$ cat src/rtl/fsk_pkg.sv
// FSK transmit sequencer shared definitions.
// FSM states, sample/phase/data widths and the round-robin pick helper.
package fsk_pkg;

    localparam int SAMPLES_PER_CYCLE = 32;
    localparam int PHASE_W           = 5;
    localparam int DATA_W            = 8;

    typedef enum logic [1:0] {
        IDLE,
        START,
        DATA,
        STOP
    } fsk_state_e;

    // With both requesters pending the pointer decides;
    // with a single one pending that one wins.
    function automatic logic rr_pick(
        input logic v0,
        input logic v1,
        input logic ptr
    );
        return (v0 && v1) ? ptr : v1;
    endfunction

endpackage

$ cat src/rtl/fsk_bit_timer.sv
// Bit timer: free-running modulator sample index and carrier-cycle counter.
// Ports: clk, reset (async low) in; mod_phase (5b), bit_end strobe out.
module fsk_bit_timer
    import fsk_pkg::*;
#(
    parameter int CYCLES_PER_BIT = 8
) (
    input  logic               clk,
    input  logic               reset,
    output logic [PHASE_W-1:0] mod_phase,
    output logic               bit_end
);

    localparam logic [PHASE_W-1:0] PH_LAST  = PHASE_W'(SAMPLES_PER_CYCLE - 1);
    localparam logic [7:0]         CNT_LAST = 8'(CYCLES_PER_BIT - 1);

    logic [7:0] cycle_cnt;
    logic       phase_last;

    assign phase_last = (mod_phase == PH_LAST);
    assign bit_end    = phase_last && (cycle_cnt == CNT_LAST);

    always_ff @(posedge clk or negedge reset) begin
        if (!reset) begin
            mod_phase <= '0;
            cycle_cnt <= '0;
        end else begin
            mod_phase <= mod_phase + 1'b1;
            if (phase_last) begin
                cycle_cnt <= (cycle_cnt == CNT_LAST) ? 8'd0 : cycle_cnt + 8'd1;
            end
        end
    end

endmodule

$ cat src/rtl/fsk_tx_sequencer.sv
// FSK transmit sequencer: arbitrates two byte requesters round-robin and
// serialises start/8 data (LSB first)/stop bits aligned to carrier bit ends.
// Ports: clk, reset (async low); req0/req1 valid/data/ready handshakes;
// mod_phase, mod_bit to the modulator; busy, grant_id status.
module fsk_tx_sequencer
    import fsk_pkg::*;
#(
    parameter int CYCLES_PER_BIT = 8,
    parameter int STOP_BITS      = 1
) (
    input  logic               clk,
    input  logic               reset,
    input  logic               req0_valid,
    input  logic [DATA_W-1:0]  req0_data,
    output logic               req0_ready,
    input  logic               req1_valid,
    input  logic [DATA_W-1:0]  req1_data,
    output logic               req1_ready,
    output logic [PHASE_W-1:0] mod_phase,
    output logic               mod_bit,
    output logic               busy,
    output logic               grant_id
);

    localparam logic STOP_LAST = 1'(STOP_BITS - 1);

    fsk_state_e        state, state_n;
    logic [2:0]        bit_idx, bit_idx_n;
    logic              stop_cnt, stop_cnt_n;
    logic [DATA_W-1:0] shreg, shreg_n;
    logic              mod_bit_n;
    logic              grant_n;
    logic              rr_ptr, rr_n;

    logic bit_end;
    logic last_stop;
    logic window;
    logic winner;
    logic accept;

    fsk_bit_timer #(
        .CYCLES_PER_BIT(CYCLES_PER_BIT)
    ) u_timer (
        .clk      (clk),
        .reset    (reset),
        .mod_phase(mod_phase),
        .bit_end  (bit_end)
    );

    assign last_stop  = (stop_cnt == STOP_LAST);
    // Acceptance only at a bit boundary while idle or ending the
    // final stop bit, so frames can chain without an idle bit.
    assign window     = bit_end &&
                        ((state == IDLE) || ((state == STOP) && last_stop));
    assign winner     = rr_pick(req0_valid, req1_valid, rr_ptr);
    assign accept     = window && (req0_valid || req1_valid);
    assign req0_ready = accept && !winner;
    assign req1_ready = accept && winner;
    assign busy       = (state != IDLE);

    always_ff @(posedge clk or negedge reset) begin
        if (!reset) begin
            state    <= IDLE;
            bit_idx  <= '0;
            stop_cnt <= 1'b0;
            shreg    <= '0;
            mod_bit  <= 1'b1;
            grant_id <= 1'b0;
            rr_ptr   <= 1'b0;
        end else begin
            state    <= state_n;
            bit_idx  <= bit_idx_n;
            stop_cnt <= stop_cnt_n;
            shreg    <= shreg_n;
            mod_bit  <= mod_bit_n;
            grant_id <= grant_n;
            rr_ptr   <= rr_n;
        end
    end

    always_comb begin
        state_n    = state;
        bit_idx_n  = bit_idx;
        stop_cnt_n = stop_cnt;
        shreg_n    = shreg;
        mod_bit_n  = mod_bit;
        grant_n    = grant_id;
        rr_n       = rr_ptr;

        if (accept) begin
            shreg_n = winner ? req1_data : req0_data;
            grant_n = winner;
            rr_n    = !winner;
        end

        if (bit_end) begin
            unique case (state)
                IDLE: begin
                    if (accept) begin
                        state_n   = START;
                        mod_bit_n = 1'b0;
                    end
                end
                START: begin
                    state_n   = DATA;
                    bit_idx_n = 3'd0;
                    mod_bit_n = shreg[0];
                    shreg_n   = {1'b0, shreg[DATA_W-1:1]};
                end
                DATA: begin
                    if (bit_idx == 3'd7) begin
                        state_n    = STOP;
                        stop_cnt_n = 1'b0;
                        mod_bit_n  = 1'b1;
                    end else begin
                        bit_idx_n = bit_idx + 3'd1;
                        mod_bit_n = shreg[0];
                        shreg_n   = {1'b0, shreg[DATA_W-1:1]};
                    end
                end
                STOP: begin
                    if (last_stop) begin
                        if (accept) begin
                            state_n   = START;
                            mod_bit_n = 1'b0;
                        end else begin
                            state_n   = IDLE;
                            mod_bit_n = 1'b1;
                        end
                    end else begin
                        stop_cnt_n = stop_cnt + 1'b1;
                    end
                end
                default: begin
                    state_n   = IDLE;
                    mod_bit_n = 1'b1;
                end
            endcase
        end
    end

endmodule

$ cat config.mk
export PLATFORM = ihp-sg13g2
export DESIGN_NAME = fsk_tx_sequencer
export DESIGN_NICKNAME = d
export VERILOG_FILES = /design/src/rtl/fsk_pkg.sv /design/src/rtl/fsk_bit_timer.sv /design/src/rtl/fsk_tx_sequencer.sv
export SDC_FILE = /design/constraint.sdc
export NUM_CORES = 1
export LEC_CHECK = 0
export BUFFER_PORTS_ARGS = -buffer_cell sg13g2_buf_2
export CAP_MARGIN = 20
export CORE_MARGIN = 22
export CORE_UTILIZATION = 35
export CTS_BUF_LIST = sg13g2_buf_16
export DETAILED_ROUTE_END_ITERATION = 7
export PLACE_DENSITY = 0.53
export SYNTH_ARGS = -nofsm -noshare
export SYNTH_HDL_FRONTEND = slang
export SYNTH_HIERARCHICAL = 1
export SYNTH_SLANG_ARGS = --single-unit
$ cat constraint.sdc
create_clock -name clk -period 4.23 [get_ports clk]
set_input_delay 0.2115 -clock clk [delete_from_list [all_inputs] [get_ports clk]]
set_output_delay 0.2115 -clock clk [all_outputs]
set_load 0.02 [all_outputs]
$ cat ihp-sg13g2_excerpts/config.mk
# From ihp-sg13g2/config.mk (excerpt)
# The design's config.mk overrides what is set with ?=.
export DONT_USE_CELLS += \
sg13g2_lgcp_1 \
sg13g2_sighold \
sg13g2_slgcp_1 \
sg13g2_dfrbp_2
export IO_PLACER_V ?= Metal2
export IO_PLACER_H ?= Metal3
export MIN_ROUTING_LAYER    ?= Metal2
export MAX_ROUTING_LAYER    ?= Metal5
$ cat ihp-sg13g2_excerpts/tech.lef
# From ihp-sg13g2/lef/sg13g2_tech.lef (excerpt)
LAYER Metal1
  TYPE ROUTING ;
  DIRECTION HORIZONTAL ;
  PITCH 0.42 ;
  WIDTH 0.16 ;
END Metal1
LAYER Metal2
  TYPE ROUTING ;
  DIRECTION VERTICAL ;
  PITCH 0.48 ;
  WIDTH 0.20 ;
END Metal2
LAYER Metal3
  TYPE ROUTING ;
  DIRECTION HORIZONTAL ;
  PITCH 0.42 ;
  WIDTH 0.20 ;
END Metal3
LAYER Metal4
  TYPE ROUTING ;
  DIRECTION VERTICAL ;
  PITCH 0.48 ;
  WIDTH 0.20 ;
END Metal4
LAYER Metal5
  TYPE ROUTING ;
  DIRECTION HORIZONTAL ;
  PITCH 0.42 ;
  WIDTH 0.20 ;
END Metal5
# From ihp-sg13g2/lef/sg13g2_stdcell.lef (excerpt)
SITE CoreSite
  CLASS CORE ;
  SIZE 0.48 BY 3.78 ;
END CoreSite
$ cat ihp-sg13g2_excerpts/setRC.tcl
# From ihp-sg13g2/setRC.tcl (excerpt)
# kohm/um and pF/um, for estimates until the routed wires are extracted.
set_layer_rc -layer Metal2 -resistance 2.53519E-03 -capacitance 1.69121E-04
set_layer_rc -layer Metal3 -resistance 1.54329E-03 -capacitance 1.82832E-04
set_layer_rc -layer Metal4 -resistance 6.31424E-04 -capacitance 1.66454E-04
set_layer_rc -layer Metal5 -resistance 6.84051E-04 -capacitance 8.57431E-05
set_wire_rc -signal -resistance 2.07259E-03 -capacitance 1.73072E-04
set_wire_rc -clock -resistance 2.48603E-03 -capacitance 1.44812E-04
$ cat ihp-sg13g2_excerpts/cells.lib
/* An excerpt, not the whole library; the values are those that the flow read. Cells: for some kinds
   of gate, the type with the most instances after synthesis of run 1. It also covers part of the
   worst setup path after layout of run 1. Delay tables are given for some arcs of that path. Of an
   arc's conditions, only those that set its delay on the path are kept. Everything else is left
   out. */
/* ihp-sg13g2/lib/sg13g2_stdcell_typ_1p20V_25C.lib */
library (sg13g2_stdcell_typ_1p20V_25C) {
  delay_model : table_lookup;
  capacitive_load_unit (1,pf);
  leakage_power_unit : "1pW";
  time_unit : "1ns";
  voltage_unit : "1V";
  nom_temperature : 25;
  nom_voltage : 1.2;
  operating_conditions (sg13g2_stdcell_typ_1p20V_25C) {
    process : 1;
    temperature : 25;
    voltage : 1.2;
  }
  lu_table_template (TIMING_DELAY_7x7ds1) {
    variable_1 : input_net_transition;
    variable_2 : total_output_net_capacitance;
  }
  cell (sg13g2_a21oi_1) {
    area : 9.072;
    pin (Y) {
      direction : "output";
      function : "!((A1*A2)+B1)";
      max_capacitance : 0.3;
      timing () {
        related_pin : "B1";
        timing_sense : negative_unate;
        timing_type : combinational;
        when : "(A1 * !A2)";
        cell_fall (TIMING_DELAY_7x7ds1) {
          index_1 ("0.0186, 0.0966, 0.174, 0.3294, 0.6408, 1.263, 2.5074");
          index_2 ("0.001, 0.0234, 0.039, 0.0648, 0.108, 0.18, 0.3");
          values ( \
            "0.0222611, 0.0743531, 0.10908, 0.166455, 0.262454, 0.422416, 0.68893", \
            "0.0440485, 0.120523, 0.158282, 0.216673, 0.31273, 0.47274, 0.739557", \
            "0.0556424, 0.155019, 0.199287, 0.263072, 0.361697, 0.521813, 0.78804", \
            "0.0705636, 0.206756, 0.263456, 0.340963, 0.451861, 0.618426, 0.885465", \
            "0.0902977, 0.282609, 0.35997, 0.462048, 0.600134, 0.793414, 1.07854", \
            "0.11463, 0.387467, 0.498386, 0.638619, 0.826027, 1.07259, 1.41312", \
            "0.142128, 0.521548, 0.682962, 0.887897, 1.14802, 1.48885, 1.93339" \
          );
        }
      }
    }
    pin (A1) {
      direction : "input";
      capacitance : 0.00301392;
      rise_capacitance : 0.00298592;
      fall_capacitance : 0.00304192;
    }
    pin (A2) {
      direction : "input";
      capacitance : 0.00304949;
      rise_capacitance : 0.00309582;
      fall_capacitance : 0.00300316;
    }
    pin (B1) {
      direction : "input";
      capacitance : 0.00287829;
      rise_capacitance : 0.0029488;
      fall_capacitance : 0.00280779;
    }
  }
  cell (sg13g2_a22oi_1) {
    area : 10.8486;
    cell_leakage_power : 138.865;
    pin (Y) {
      direction : "output";
      function : "!((A1*A2)+(B1*B2))";
      max_capacitance : 0.3;
    }
    pin (A1) {
      direction : "input";
      capacitance : 0.00310361;
      rise_capacitance : 0.00308057;
      fall_capacitance : 0.00312665;
    }
    pin (A2) {
      direction : "input";
      capacitance : 0.00309569;
      rise_capacitance : 0.00314706;
      fall_capacitance : 0.00304433;
    }
    pin (B1) {
      direction : "input";
      capacitance : 0.00303787;
      rise_capacitance : 0.00317505;
      fall_capacitance : 0.0029007;
    }
    pin (B2) {
      direction : "input";
      capacitance : 0.00301539;
      rise_capacitance : 0.00307879;
      fall_capacitance : 0.002952;
    }
  }
  cell (sg13g2_buf_1) {
    area : 7.2576;
    pin (X) {
      direction : "output";
      function : "A";
      max_capacitance : 0.3;
      timing () {
        related_pin : "A";
        timing_sense : positive_unate;
        timing_type : combinational;
        cell_rise (TIMING_DELAY_7x7ds1) {
          index_1 ("0.0186, 0.0966, 0.174, 0.3294, 0.6408, 1.263, 2.5074");
          index_2 ("0.001, 0.0234, 0.039, 0.0648, 0.108, 0.18, 0.3");
          values ( \
            "0.0497009, 0.115315, 0.158891, 0.230819, 0.350969, 0.551218, 0.884669", \
            "0.0829743, 0.149228, 0.192875, 0.26469, 0.385024, 0.585176, 0.91895", \
            "0.103788, 0.170779, 0.214343, 0.286279, 0.406452, 0.606907, 0.940268", \
            "0.132908, 0.202704, 0.246186, 0.317797, 0.437829, 0.63809, 0.971759", \
            "0.172056, 0.249008, 0.292117, 0.363637, 0.483223, 0.683356, 1.01661", \
            "0.224761, 0.315172, 0.358203, 0.429152, 0.5489, 0.747993, 1.08054", \
            "0.295565, 0.406667, 0.45348, 0.525325, 0.64542, 0.845755, 1.1786" \
          );
        }
      }
    }
    pin (A) {
      direction : "input";
      capacitance : 0.00226339;
      rise_capacitance : 0.00229273;
      fall_capacitance : 0.00223405;
    }
  }
  cell (sg13g2_dfrbpq_1) {
    area : 48.9888;
    cell_leakage_power : 510.516;
    pin (Q) {
      direction : "output";
      function : "IQ";
      max_capacitance : 0.3;
    }
    pin (CLK) {
      direction : "input";
      capacitance : 0.00276968;
      rise_capacitance : 0.00296935;
      fall_capacitance : 0.00253673;
    }
    pin (D) {
      direction : "input";
      capacitance : 0.00141962;
      rise_capacitance : 0.00140953;
      fall_capacitance : 0.00142972;
    }
    pin (RESET_B) {
      direction : "input";
      capacitance : 0.00508666;
      rise_capacitance : 0.00509659;
      fall_capacitance : 0.00507838;
    }
    ff (IQ,IQN) {
      clear : "RESET_B'";
      clocked_on : "CLK";
      next_state : "D";
    }
  }
  cell (sg13g2_inv_1) {
    area : 5.4432;
    cell_leakage_power : 63.0032;
    pin (Y) {
      direction : "output";
      function : "!(A)";
      max_capacitance : 0.3;
    }
    pin (A) {
      direction : "input";
      capacitance : 0.00286745;
      rise_capacitance : 0.0029192;
      fall_capacitance : 0.00281571;
    }
  }
}
Word-level counts from Yosys, hierarchy flattened. Cells that the tools add are included.

Logic and storage cells: 64. Output and inout port bits: 10. Flip-flop bits (word level): 30. Input port bits: 20.

Reductions and logical operators: 18. Bitwise gates (word level): 1. Mux-type cells: 22. Add/sub/neg operators: 4. Eq/ne operators: 10.

Operators with widths (number): 8-bit two-way mux (5); 8-bit case mux with 2 select lines (1); 3-bit AND reduction (3); 8-bit by 1-bit adder with 8-bit output (second input constant) (1); 8-bit by 3-bit == test with 1-bit output (second input constant) (1); 1-bit two-way mux (8); 2-bit inequality test (second input constant) (4); 2-bit case mux with 4 select lines (1); 1-bit logical AND (7); 2-bit two-way mux (3); 3-bit case mux with 2 select lines (1); 2-bit nonzero test (3); 5-bit by 1-bit adder with 5-bit output (second input constant) (1); 5-bit == test (second input constant) (1); 2-bit == test (second input constant) (2); 1-bit case mux with 4 select lines (1); 4-bit AND reduction (1); 3-bit by 1-bit adder with 3-bit output (second input constant) (1); 3-bit == test (second input constant) (1); 3-bit two-way mux (1); 2-bit by 1-bit == test with 1-bit output (second input constant) (1); 2-bit zero test (1); 1-bit logical OR (2); 1-bit case mux with 2 select lines (1); 3 further kinds (3).

Depth between registers and ports, before layout. Gate-level depths: netlist of run 1.

Depth in word-level cells: 9. Mapped depth: 9. Gate-level depth less buffers: 7.

By module. Netlist of run 1, hierarchy kept.

By module, submodules not included: fsk_tx_sequencer (cells an instance 101, instances 1, seq. area each 783.8 sq um, area an instance 1625.1 sq um); fsk_bit_timer (cells an instance 48, instances 1, seq. area each 636.9 sq um, area an instance 1010.6 sq um).

Least setup slack after synthesis of run 1. OpenSTA, ideal clock, no wires.

Path kind: flip-flop to flip-flop. From: register u_timer.mod_phase[4]. To: register shreg[0]. Setup slack: 2.581 ns. Setup time: 0.130 ns. Cell stages (with the launch flop): 8. Data required time: 4.100 ns. Data arrival time: 1.518 ns. Buffers on the path: 1. Period minus slack after synthesis: 1.649 ns. Cells stage by stage: dfrbpq_1 -> nand4_1 -> nor3_1 -> buf_2 -> inv_1 -> nor4_2 -> a22oi_1 -> a22oi_1.

Longest elaborated chain between the ends: 8.

RTL lines: from (decl) (RTL line fsk_bit_timer.sv:10) `output logic [PHASE_W-1:0] mod_phase,`; from (signal assigned) (RTL line fsk_bit_timer.sv:28) `mod_phase <= mod_phase + 1'b1;`; 5-bit == test * (RTL line fsk_bit_timer.sv:20) `assign phase_last = (mod_phase == PH_LAST);`; 1-bit logical AND * (RTL line fsk_bit_timer.sv:21) `assign bit_end = phase_last && (cycle_cnt == CNT_LAST);`; net bit_end (RTL line fsk_tx_sequencer.sv:35) `logic bit_end;`; 1-bit logical AND (RTL line fsk_tx_sequencer.sv:53) `assign window = bit_end &&`; 1-bit logical AND (RTL line fsk_tx_sequencer.sv:56) `assign accept = window && (req0_valid || req1_valid);`; 8-bit two-way mux (RTL line fsk_tx_sequencer.sv:90) `if (accept) begin`; 8-bit two-way mux (RTL line fsk_tx_sequencer.sv:111) `if (bit_idx == 3'd7) begin`; 8-bit case mux with 2 select lines (RTL line fsk_tx_sequencer.sv:97) `unique case (state)`; 8-bit two-way mux * (RTL line fsk_tx_sequencer.sv:96) `if (bit_end) begin`; net shreg_n[0] (RTL line fsk_tx_sequencer.sv:30) `logic [DATA_W-1:0] shreg, shreg_n;`; to (signal assigned) (RTL line fsk_tx_sequencer.sv:74) `shreg <= shreg_n;`; to (decl) (RTL line fsk_tx_sequencer.sv:30).

Mark *: on every way through the listed nets, which the timed path passes. The rest lies on a longest branch. A chain may end at the register's enable or synchronous reset.

Worst setup path in the final report of run 1.
From: register u_timer.mod_phase[0]. To: register shreg[6].

The elaborated chain is that of the path after synthesis.

Use of the excerpt's cells after synthesis of run 1.
Instances and area: dfrbpq_1 (number 29, area 1420.7 sq um); inv_1 (number 17, area 92.5 sq um); a22oi_1 (number 16, area 173.6 sq um); a21oi_1 (number 11, area 99.8 sq um); buf_1 (number 2, area 14.5 sq um); types not in the excerpt (23) (number 74, area 834.6 sq um); all cells (number 149, area 2635.7 sq um).

Cell delays on the worst setup path of the routed design of run 1. Loads are pin plus wire capacitance. Wire resistance can move a delay away from a plain table lookup.

Path kind: flip-flop to flip-flop. Launch clock arrival: 0.1567 ns.

Arcs: dfrbpq_1 (timing arc CLK -> Q, edge in and out rise -> rise, wire delay to the input 0.0000 ns, input transition 0.0198 ns, load 0.0330 pF, arc delay 0.2485 ns, output arrival 0.4052 ns); nand4_1 (timing arc A -> Y, edge in and out rise -> fall, wire delay to the input 0.0003 ns, input transition 0.1390 ns, load 0.0348 pF, arc delay 0.3772 ns, output arrival 0.7827 ns); nor3_1 (timing arc A -> Y, edge in and out fall -> rise, wire delay to the input 0.0005 ns, input transition 0.4009 ns, load 0.0094 pF, arc delay 0.2325 ns, output arrival 1.0157 ns); buf_1 (timing arc A -> X, edge in and out rise -> rise, wire delay to the input 0.0001 ns, input transition 0.1811 ns, load 0.0346 pF, arc delay 0.2033 ns, output arrival 1.2191 ns); nand3b_1 (timing arc B -> Y, edge in and out rise -> fall, wire delay to the input 0.0003 ns, input transition 0.1470 ns, load 0.0042 pF, arc delay 0.1138 ns, output arrival 1.3332 ns); o21ai_1 (timing arc A2 -> Y, edge in and out fall -> rise, wire delay to the input 0.0000 ns, input transition 0.0738 ns, load 0.0350 pF, arc delay 0.3212 ns, output arrival 1.6545 ns); buf_1 (timing arc A -> X, edge in and out rise -> rise, wire delay to the input 0.0008 ns, input transition 0.3662 ns, load 0.0363 pF, arc delay 0.2438 ns, output arrival 1.8991 ns); a21oi_1 (timing arc B1 -> Y, edge in and out rise -> fall, wire delay to the input 0.0004 ns, input transition 0.1546 ns, load 0.0043 pF, arc delay 0.0664 ns, output arrival 1.9658 ns); a22oi_1 (timing arc B2 -> Y, edge in and out fall -> rise, wire delay to the input 0.0000 ns, input transition 0.0593 ns, load 0.0023 pF, arc delay 0.0712 ns, output arrival 2.0371 ns).

Data arrival time: 2.0371 ns. Data required time: 4.2589 ns. Setup slack: 2.2218 ns.

==> results.ini, run 1 <==
[die]
die_h_um=130.8
rows=22
die_w_um=130.8
tapCellCount=0
io_pins=30
start_util_pct=36.69
core_area_um2=7185
dieArea_um2=17110

[final_layout]
final_util_pct=45.98
num_antenna_cells=0
num-fill-cells=428
final_nets=213
stdcell_area_um2=3304
finalNonFillerCells=194
area_growth_pct=25.33
drive_gt1_share_pct=21.13

[grt]
antenna_found_initial=0
grt_max_degree=9
grt_usage_pct=4.223
grt_pass1_wl_um=7704
grt_pass1_vias=1190
overflow=0

[timing]
hold_viol=0
skew_ns=0.001780
relSlewSlack_pct=84.01
rsz0062_at_grt=false
fin_setup_tns_ns=0
max_slew.worst_pin.slew_ns=0.4009
layout_min_cycle_time_ns=2.008
fmax_mhz=498.0
slew_viol_final=0
finalSetupViolCount=0
fanout_violations=0
fin_crit_sh_pct=47.48

[clock_tree]
cts_hold_buf=0
cts-buffers-inserted=9
clock_sinks=29
cts_tree=done
cts_resized=0
cts.htree.levels=3
clk_pin_slew_ns=0.02
clock_latency_ns=0.16
cts_root_buf=buf_16
cts_setup_buffers=0
cts_buffer_depth=2

[yosys]
synthCells=149
avgSynthCellArea_um2=17.69
synth_warnings=4
synth_most_common_cell=dfrbpq_1
netlist_area_um2=2636
synth_ff_type=dfrbpq_1
ys_ff_latch=29
yosys.area.top_type=dfrbpq_1
synthTopCellsByArea=dfrbpq_1, a22oi_1, xnor2_1
syn_nets=169
seq_area_frac_synth_pct=53.90
yosys.cell_types.count=28
synth_top_cell_area_share_pct=53.90
synth_common_cells=dfrbpq_1, inv_1, a22oi_1

[power_and_ir_drop]
swShare_pct=14.37
cellPowerDensity_nw_per_um2=245.1
clkPwrFrac_pct=51.2
peakVddDrop_uv=2175
power_mw=0.8097
combPwrFrac_pct=2.3
p_leak_nw=264.2
power_frac_seq_pct=46.4
p_sw_mw=0.1163
internal_power_mw=0.6931

[placement]
dpl.cell_count=182
port-buffer-count=29
placed_area_um2=2879
dp_hpwl_um=3922
place.gp.congestion=0.4843

[setup_path]
cp.arrival_ns=2.04
crit_chain=nand4_1, nor3_1, buf_1, nand3b_1, o21ai_1, buf_1, a21oi_1, a22oi_1
cp_max_fo=8
cpPeakStageDelay_ns=0.38
required_ns=4.26
crit_type=reg2reg
critical_path.endpoint_type=flop
startpoint_type=flop
crit_slowest_cell=nand4_1
crit_top_cell=buf_1
rrSetupSlack_ns=2.22

[drt]
antenna_left=0
drc_errors=0
drt-total-wl_um=4972
dr_wl_metal4_um=24
vias=1188
drtIter0Drc=85
metal3WireLength_um=2075
first_pass_iters=3
metal2_length_um=2871
viasPerCell=6.124
wire_per_inst_um=25.63

[min_path]
hp-class=in2reg

[job]
cap_violations=0

[run_status]
status=complete, no violations

[state kept, by name, summed over array words and instances, names as in the netlist]
name / flops
shreg: 8
u_timer/cycle_cnt: 8
u_timer/mod_phase: 5
bit_idx: 3
state: 2
grant_id: 1
mod_bit: 1
rr_ptr: 1
[through the flow]
| step | hold slack [ns] | setup slack [ns] |
|---|---|---|
| 6_report | 0.2372 | 2.222 |
| 5_1_grt | 0.2453 | 2.065 |
| 4_1_cts | 0.2313 | 2.236 |
| 3_5_place_dp | 0.2693 | 2.264 |
| 3_3_place_gp | 0.2734 | 2.402 |
| 2_1_floorplan | 0.2556 | 2.581 |
[layer usage]
| layer | global-route usage [%] | part of all wire [%] |
|---|---|---|
| Metal5 | 0 | 0 |
| Metal4 | 0 | 0.48 |
| Metal3 | 6.515 | 42 |
| Metal2 | 10.92 | 58 |
[power by group through the flow]
stage	combinational, mW	sequential [mW]	clock (mW)
2_1_floorplan	0.00673	0.378	0
3_3_place_gp	0.0186	0.378	0
3_5_place_dp	0.0189	0.378	0
4_1_cts	0.0190	0.376	0.422
5_1_grt	0.0207	0.376	0.434
6_report	0.0188	0.376	0.415
[kinds of logic after synthesis]
group | after synthesis | share of synthesized area (%)
DFF | 29 | 53.90
AOI/OAI and AO/OA | 38 | 14.64
xor gates and xnor gates | 13 | 7.159
buffers and inverters | 23 | 7.022
and+or+nand+nor | 46 | 17.28
[path summary, 6_finish.rpt]
| kind | depth (start not counted) | from | to |
|---|---|---|---|
| worst max-delay path | 8 | u_timer/mod_phase[0] | shreg[6] |
| worst min-delay path | 3 | req0_data[7] | shreg[7] |
| worst max register to register | 8 | u_timer/mod_phase[0] | shreg[6] |
| worst min register to register | 1 | u_timer/cycle_cnt[7] | u_timer/cycle_cnt[7] |
| max in group asynchronous | 3 | reset | shreg[3] |
| min in group asynchronous | 1 | reset | u_timer/mod_phase[0] |
[placed cells by master, fill, tap and decap left out, drive strengths merged]
cell type and count:
buf 48, dfrbpq 29, inv 20, a22oi 16
nand2 12, a21oi 11, o21ai 8, xnor2 8
nor3 7, nor4 7, xor2 5, nand3b 3
nor2 3, nand4 3, nor2b 2, and3 2
a21o 2, nand3 2, or2 2, and2 1
a221oi 1, nand2b 1, and4 1
[final cells by class]
class | instances | area (um^2) | share of cell area (%)
sequential | 29 | 1421 | 43.00
multi-input combinational | 97 | 1031 | 31.19
clock buffer | 9 | 408.2 | 12.36
timing repair buffer | 39 | 335.7 | 10.16
inverter | 17 | 92.53 | 2.801
clock inverter | 3 | 16.33 | 0.4942
[worst max-delay path: cells and delay by family (launching register included)]
family	cells	cell delay, ns
buffers and inverters	2	0.44
AO/OA/AOI/OAI	3	0.46
flip-flops	1	0.25
AND/OR/NAND/NOR	3	0.72
No activity file was read; power rests on OpenSTA's default activity.
==> run 2, diff against run 1 <==
--- a/config.mk
+++ b/config.mk
@@ -11,7 +11,7 @@
 export CORE_UTILIZATION = 35
 export CTS_BUF_LIST = sg13g2_buf_16
 export DETAILED_ROUTE_END_ITERATION = 7
-export PLACE_DENSITY = 0.53
+export PLACE_DENSITY = 0.55
 export SYNTH_ARGS = -nofsm -noshare
 export SYNTH_HDL_FRONTEND = slang
 export SYNTH_HIERARCHICAL = 1
==> constraint.sdc (replaced) <==
create_clock -name clk -period 1.8 [get_ports clk]
set_input_delay 0.09 -clock clk [delete_from_list [all_inputs] [get_ports clk]]
set_output_delay 0.09 -clock clk [all_outputs]
set_load 0.02 [all_outputs]
==> results.ini, run 2 (synthesis gave the netlist of run 1 again) <==
[run_status]
status=complete, no violations  ; unchanged

[clock_tree]
cts_tree=done  ; unchanged
cts_root_buf=buf_16  ; unchanged
cts_buffer_depth=2  ; unchanged
clock_sinks=29  ; unchanged
cts_resized=0  ; unchanged
cts.htree.levels=3  ; unchanged
clock_latency_ns=0.16  ; about the same
cts-buffers-inserted=9  ; unchanged
cts_setup_buffers=0  ; unchanged
cts_hold_buf=0  ; unchanged
clk_pin_slew_ns=0.02  ; about the same

[grt]
grt_pass1_wl_um=7768  ; was 7704 um
grt_pass1_vias=1254  ; was 1190
antenna_found_initial=0  ; unchanged
grt_usage_pct=4.112  ; was 4.223%
overflow=0  ; unchanged
grt_max_degree=9  ; unchanged

[drt]
vias=1175  ; was 1188
viasPerCell=5.934  ; was 6.124
wire_per_inst_um=24.14  ; was 25.63 um
drtIter0Drc=30  ; was 85
drt-total-wl_um=4780  ; was 4972 um
antenna_left=0  ; unchanged
first_pass_iters=4  ; was 3
drc_errors=0  ; unchanged

[timing]
fanout_violations=0  ; unchanged
finalSetupViolCount=0  ; unchanged
fmax_mhz=644.7  ; was 498.0 MHz
layout_min_cycle_time_ns=1.551  ; was 2.008 ns
fin_crit_sh_pct=86.17  ; was 47.48%
relSlewSlack_pct=86.92  ; was 84.01%
slew_viol_final=0  ; unchanged
hold_viol=0  ; unchanged
max_slew.worst_pin.slew_ns=0.3280  ; was 0.4009 ns
fin_setup_tns_ns=0  ; unchanged
rsz0062_at_grt=false  ; unchanged
skew_ns=0.002068  ; was 0.001780 ns

[setup_path]
crit_type=reg2reg  ; unchanged
required_ns=1.82  ; was 4.26 ns
startpoint_type=flop  ; unchanged
cp_max_fo=8  ; unchanged
cp.arrival_ns=1.57  ; was 2.04 ns
critical_path.endpoint_type=flop  ; unchanged

[final_layout]
final_nets=217  ; was 213
mostFrequentLayoutCells=dfrbpq_1, buf_2, inv_1  ; unchanged
reg_top3=shreg: 8 flops, u_timer/cycle_cnt: 8 flops, u_timer/mod_phase: 5 flops  ; unchanged
area_growth_pct=27.32  ; was 25.33%
stdcell_area_um2=3357  ; was 3304 um^2
num_antenna_cells=0  ; unchanged
drive_gt1_share_pct=21.72  ; was 21.13%

[placement]
placed_area_um2=2925  ; was 2879 um^2
port-buffer-count=29  ; unchanged
place.gp.congestion=0.4936  ; was 0.4843
dp_hpwl_um=3700  ; was 3922 um

[die]
die_h_um=130.8  ; unchanged
core_area_um2=7185  ; unchanged
rows=22  ; unchanged
tapCellCount=0  ; unchanged
io_pins=30  ; unchanged
start_util_pct=36.69  ; unchanged
die_w_um=130.8  ; unchanged
dieArea_um2=17110  ; unchanged

[power_and_ir_drop]
cellPowerDensity_nw_per_um2=566.4  ; was 245.1 nW/um^2
peakVddDrop_uv=3544  ; was 2175 uV
p_leak_nw=261.0  ; was 264.2 nW

[min_path]
hp-class=in2reg  ; unchanged

[job]
cap_violations=0  ; unchanged

## run 2: changes by cell type in the layout (fill, tap and decap cells not counted), sizes merged
cell | previous run | this run
buf | 48 | 52
## run 2: area by class of cell
cell class,count,area [um^2]
flip-flops and latches,29,1421
fillers,428,3828
repair buffers,43,381.0
clock inverters,3,16.33
inverters,17,92.53
multi-input cells,97,1038
clock buffers,9,408.2
## run 2: where the power goes
part | switching, mW | internal (mW)
Combinational | 0.0232 | 0.0222
Clock | 0.243 | 0.729
Sequential | 0.00544 | 0.878
## run 2: worst max-delay path: stages, from the launching register on
cell and delay (ns):
dfrbpq_1 0.19, nor4_1 0.22, nand2_1 0.11, nor3_2 0.14, inv_1 0.12, nor4_2 0.21, buf_1 0.22, a22oi_1 0.09
a22oi_1 0.10
## run 2: path summary, 6_finish.rpt
path	start	endpoint	slack [ns]	cells after the start
max	u_timer/cycle_cnt[4]	shreg[6]	0.25	8
min	req0_data[7]	shreg[7]	0.11	3
max reg2reg	u_timer/cycle_cnt[4]	shreg[6]	0.25	8
min reg2reg	u_timer/cycle_cnt[2]	u_timer/cycle_cnt[2]	0.28	1
max in group asynchronous	reset	u_timer/cycle_cnt[4]	1.20	3
min in group asynchronous	reset	shreg[1]	0.15	1
## run 2: per-stage QoR
stage / power (mW) / utilization, % / worst slack, ns / hold WS (ns) / cells
final: 1.901 / 46.72 / 0.2489 / 0.1091 / 198
after global routing: 1.943 / 46.72 / 0.1034 / 0.1130 / 198
after CTS: 1.912 / 46.62 / 0.1423 / 0.1025 / 198
after detailed placement: 0.9346 / 40.71 / 0.1704 / 0.2715 / 186
after global placement: 0.9338 / 40.71 / 0.2086 / 0.2775 / 186
after floorplan: 0.9043 / - / 0.1514 / 0.1870 / 149
## run 2: per-layer routing
| metal | part of all wire (%) | routed length (um) | GRT usage, % | up-vias |
|---|---|---|---|---|
| Metal1 | - | - | - | 645 |
| Metal2 | 59 | 2814 | 10.73 | 520 |
| Metal3 | 40 | 1920 | 6.230 | 10 |
| Metal4 | 0.94 | 45 | 0.05394 | 0 |
| Metal5 | 0 | 0 | 0 | - |
==> run 3, diff against run 2 <==
--- a/config.mk
+++ b/config.mk
@@ -12,6 +12,7 @@
 export CTS_BUF_LIST = sg13g2_buf_16
 export DETAILED_ROUTE_END_ITERATION = 7
 export PLACE_DENSITY = 0.55
+export RECOVER_POWER = 100
 export SYNTH_ARGS = -nofsm -noshare
 export SYNTH_HDL_FRONTEND = slang
 export SYNTH_HIERARCHICAL = 1
==> results.ini, run 3 (synthesis gave the netlist of run 1 again) <==
[run_status]
status=complete, no violations  ; unchanged

[die]
io_pins=30  ; unchanged
tapCellCount=0  ; unchanged
start_util_pct=36.69  ; unchanged
rows=22  ; unchanged
die_h_um=130.8  ; unchanged
core_area_um2=7185  ; unchanged
die_w_um=130.8  ; unchanged
dieArea_um2=17110  ; unchanged

[grt]
grt_usage_pct=4.112  ; unchanged
grt_pass1_wl_um=7768  ; unchanged
antenna_found_initial=0  ; unchanged
overflow=0  ; unchanged
grt_pass1_vias=1254  ; unchanged
grt_max_degree=9  ; unchanged

[setup_path]
startpoint_type=flop  ; unchanged
cp.arrival_ns=1.59  ; was 1.57 ns
crit_type=reg2reg  ; unchanged
critical_path.endpoint_type=flop  ; unchanged
required_ns=1.82  ; about the same
cp_max_fo=8  ; unchanged

[timing]
fin_crit_sh_pct=87.29  ; was 86.17%
slew_viol_final=0  ; unchanged
finalSetupViolCount=0  ; unchanged
rsz0062_at_grt=false  ; unchanged
fmax_mhz=636.5  ; was 644.7 MHz
skew_ns=0.002176  ; was 0.002068 ns
max_slew.worst_pin.slew_ns=0.3274  ; was 0.3280 ns
fin_setup_tns_ns=0  ; unchanged
fanout_violations=0  ; unchanged
relSlewSlack_pct=86.94  ; was 86.92%
layout_min_cycle_time_ns=1.571  ; was 1.551 ns
hold_viol=0  ; unchanged

[placement]
place.gp.congestion=0.4936  ; unchanged
port-buffer-count=29  ; unchanged
dpl.cell_count=186  ; unchanged
dp_hpwl_um=3700  ; unchanged

[clock_tree]
cts_root_buf=buf_16  ; unchanged
cts-buffers-inserted=9  ; unchanged
clock_latency_ns=0.16  ; about the same
cts_tree=done  ; unchanged
cts.htree.levels=3  ; unchanged
cts_hold_buf=0  ; unchanged
cts_buffer_depth=2  ; unchanged
clk_pin_slew_ns=0.02  ; about the same
clock_sinks=29  ; unchanged

[final_layout]
drive_gt1_share_pct=16.67  ; was 21.72%
mostFrequentLayoutCells=dfrbpq_1, buf_1, inv_1, buf_2, a22oi_1  ; was dfrbpq_1, buf_2, inv_1
num_antenna_cells=0  ; unchanged
num-fill-cells=434  ; was 428
area_growth_pct=26.29  ; was 27.32%
finalNonFillerCells=198  ; unchanged
final_common_cell=dfrbpq_1
reg_top3=shreg: 8 flops, u_timer/cycle_cnt: 8 flops, u_timer/mod_phase: 5 flops  ; unchanged
final_nets=217  ; unchanged

[drt]
drt-total-wl_um=4769  ; was 4780 um
vias=1172  ; was 1175
viasPerCell=5.919  ; was 5.934
drc_errors=0  ; unchanged
drtIter0Drc=38  ; was 30
antenna_left=0  ; unchanged
first_pass_iters=4  ; unchanged
wire_per_inst_um=24.09  ; was 24.14 um

[min_path]
hp-class=in2reg  ; unchanged

[power_and_ir_drop]
cellPowerDensity_nw_per_um2=570.3  ; was 566.4 nW/um^2
p_leak_nw=261.4  ; was 261.0 nW
peakVddDrop_uv=2729  ; was 3544 uV

[job]
cap_violations=0  ; unchanged

run 3: changes by cell type in the layout (fill, tap and decap cells not counted):
cell | before | now
buf_2 | 29 | 20
nor4_1 | 5 | 6
nor4_2 | 2 | 1
buf_1 | 13 | 22
run 3: layout make-up:
class	instances	area [um^2]	share of cell area, %
sequential	29	1421	42.67
multi-input combinational	97	1027	30.84
clock buffer	9	408.2	12.26
timing repair buffer	43	364.7	10.95
inverter	17	92.53	2.779
clock inverter	3	16.33	0.4905
run 3: repair_timing:
item                                    4_1_cts  5_1_grt
endpoints found under the setup margin        0        4
resized for setup                             0        1
setup buffers                                 0        0
run 3: worst max-delay path, stage by stage, from the launching register on:
cell	delay, ns
dfrbpq_1	0.19
nor4_1	0.22
nand2_1	0.11
nor3_2	0.14
inv_1	0.11
nor4_1	0.27
buf_1	0.21
a21oi_1	0.09
a22oi_1	0.09
run 3: per-stage QoR:
step | power, mW | worst slack, ns | hold slack, ns | utilization (%) | cell area, um^2
final | 1.899 | 0.2289 | 0.1099 | 46.34 | 3329
after global routing | 1.942 | 0.07343 | 0.1130 | 46.34 | 3329
after CTS | 1.912 | 0.1423 | 0.1025 | 46.62 | 3349
after detailed placement | 0.9346 | 0.1704 | 0.2715 | 40.71 | 2925
after global placement | 0.9338 | 0.2086 | 0.2775 | 40.71 | 2925
after floorplan | 0.9043 | 0.1514 | 0.1870 | - | 2636
run 3: power by group:
part | total (mW) | internal (mW) | switching (mW)
registers | 0.884 | 0.878 | 0.00553
clock network | 0.971 | 0.729 | 0.242
logic | 0.0443 | 0.0215 | 0.0228
run 3: routing by layer:
layer   wire length [um]  global-route usage (%)
Metal3              1911                   6.230
Metal4                45                 0.05394
Metal2              2812                   10.73
Metal5                 0                       0
run 3: path summary, 6_finish.rpt:
check                           slack, ns                  from                   end  depth (start not counted)
worst max-delay path                 0.23  u_timer/cycle_cnt[4]              shreg[6]                          8
worst min-delay path                 0.11          req0_data[7]              shreg[7]                          3
worst max register to register       0.23  u_timer/cycle_cnt[4]              shreg[6]                          8
worst min register to register       0.28  u_timer/cycle_cnt[2]  u_timer/cycle_cnt[2]                          1
max in group asynchronous            1.15                 reset  u_timer/cycle_cnt[4]                          3
min in group asynchronous            0.20                 reset              shreg[1]                          1
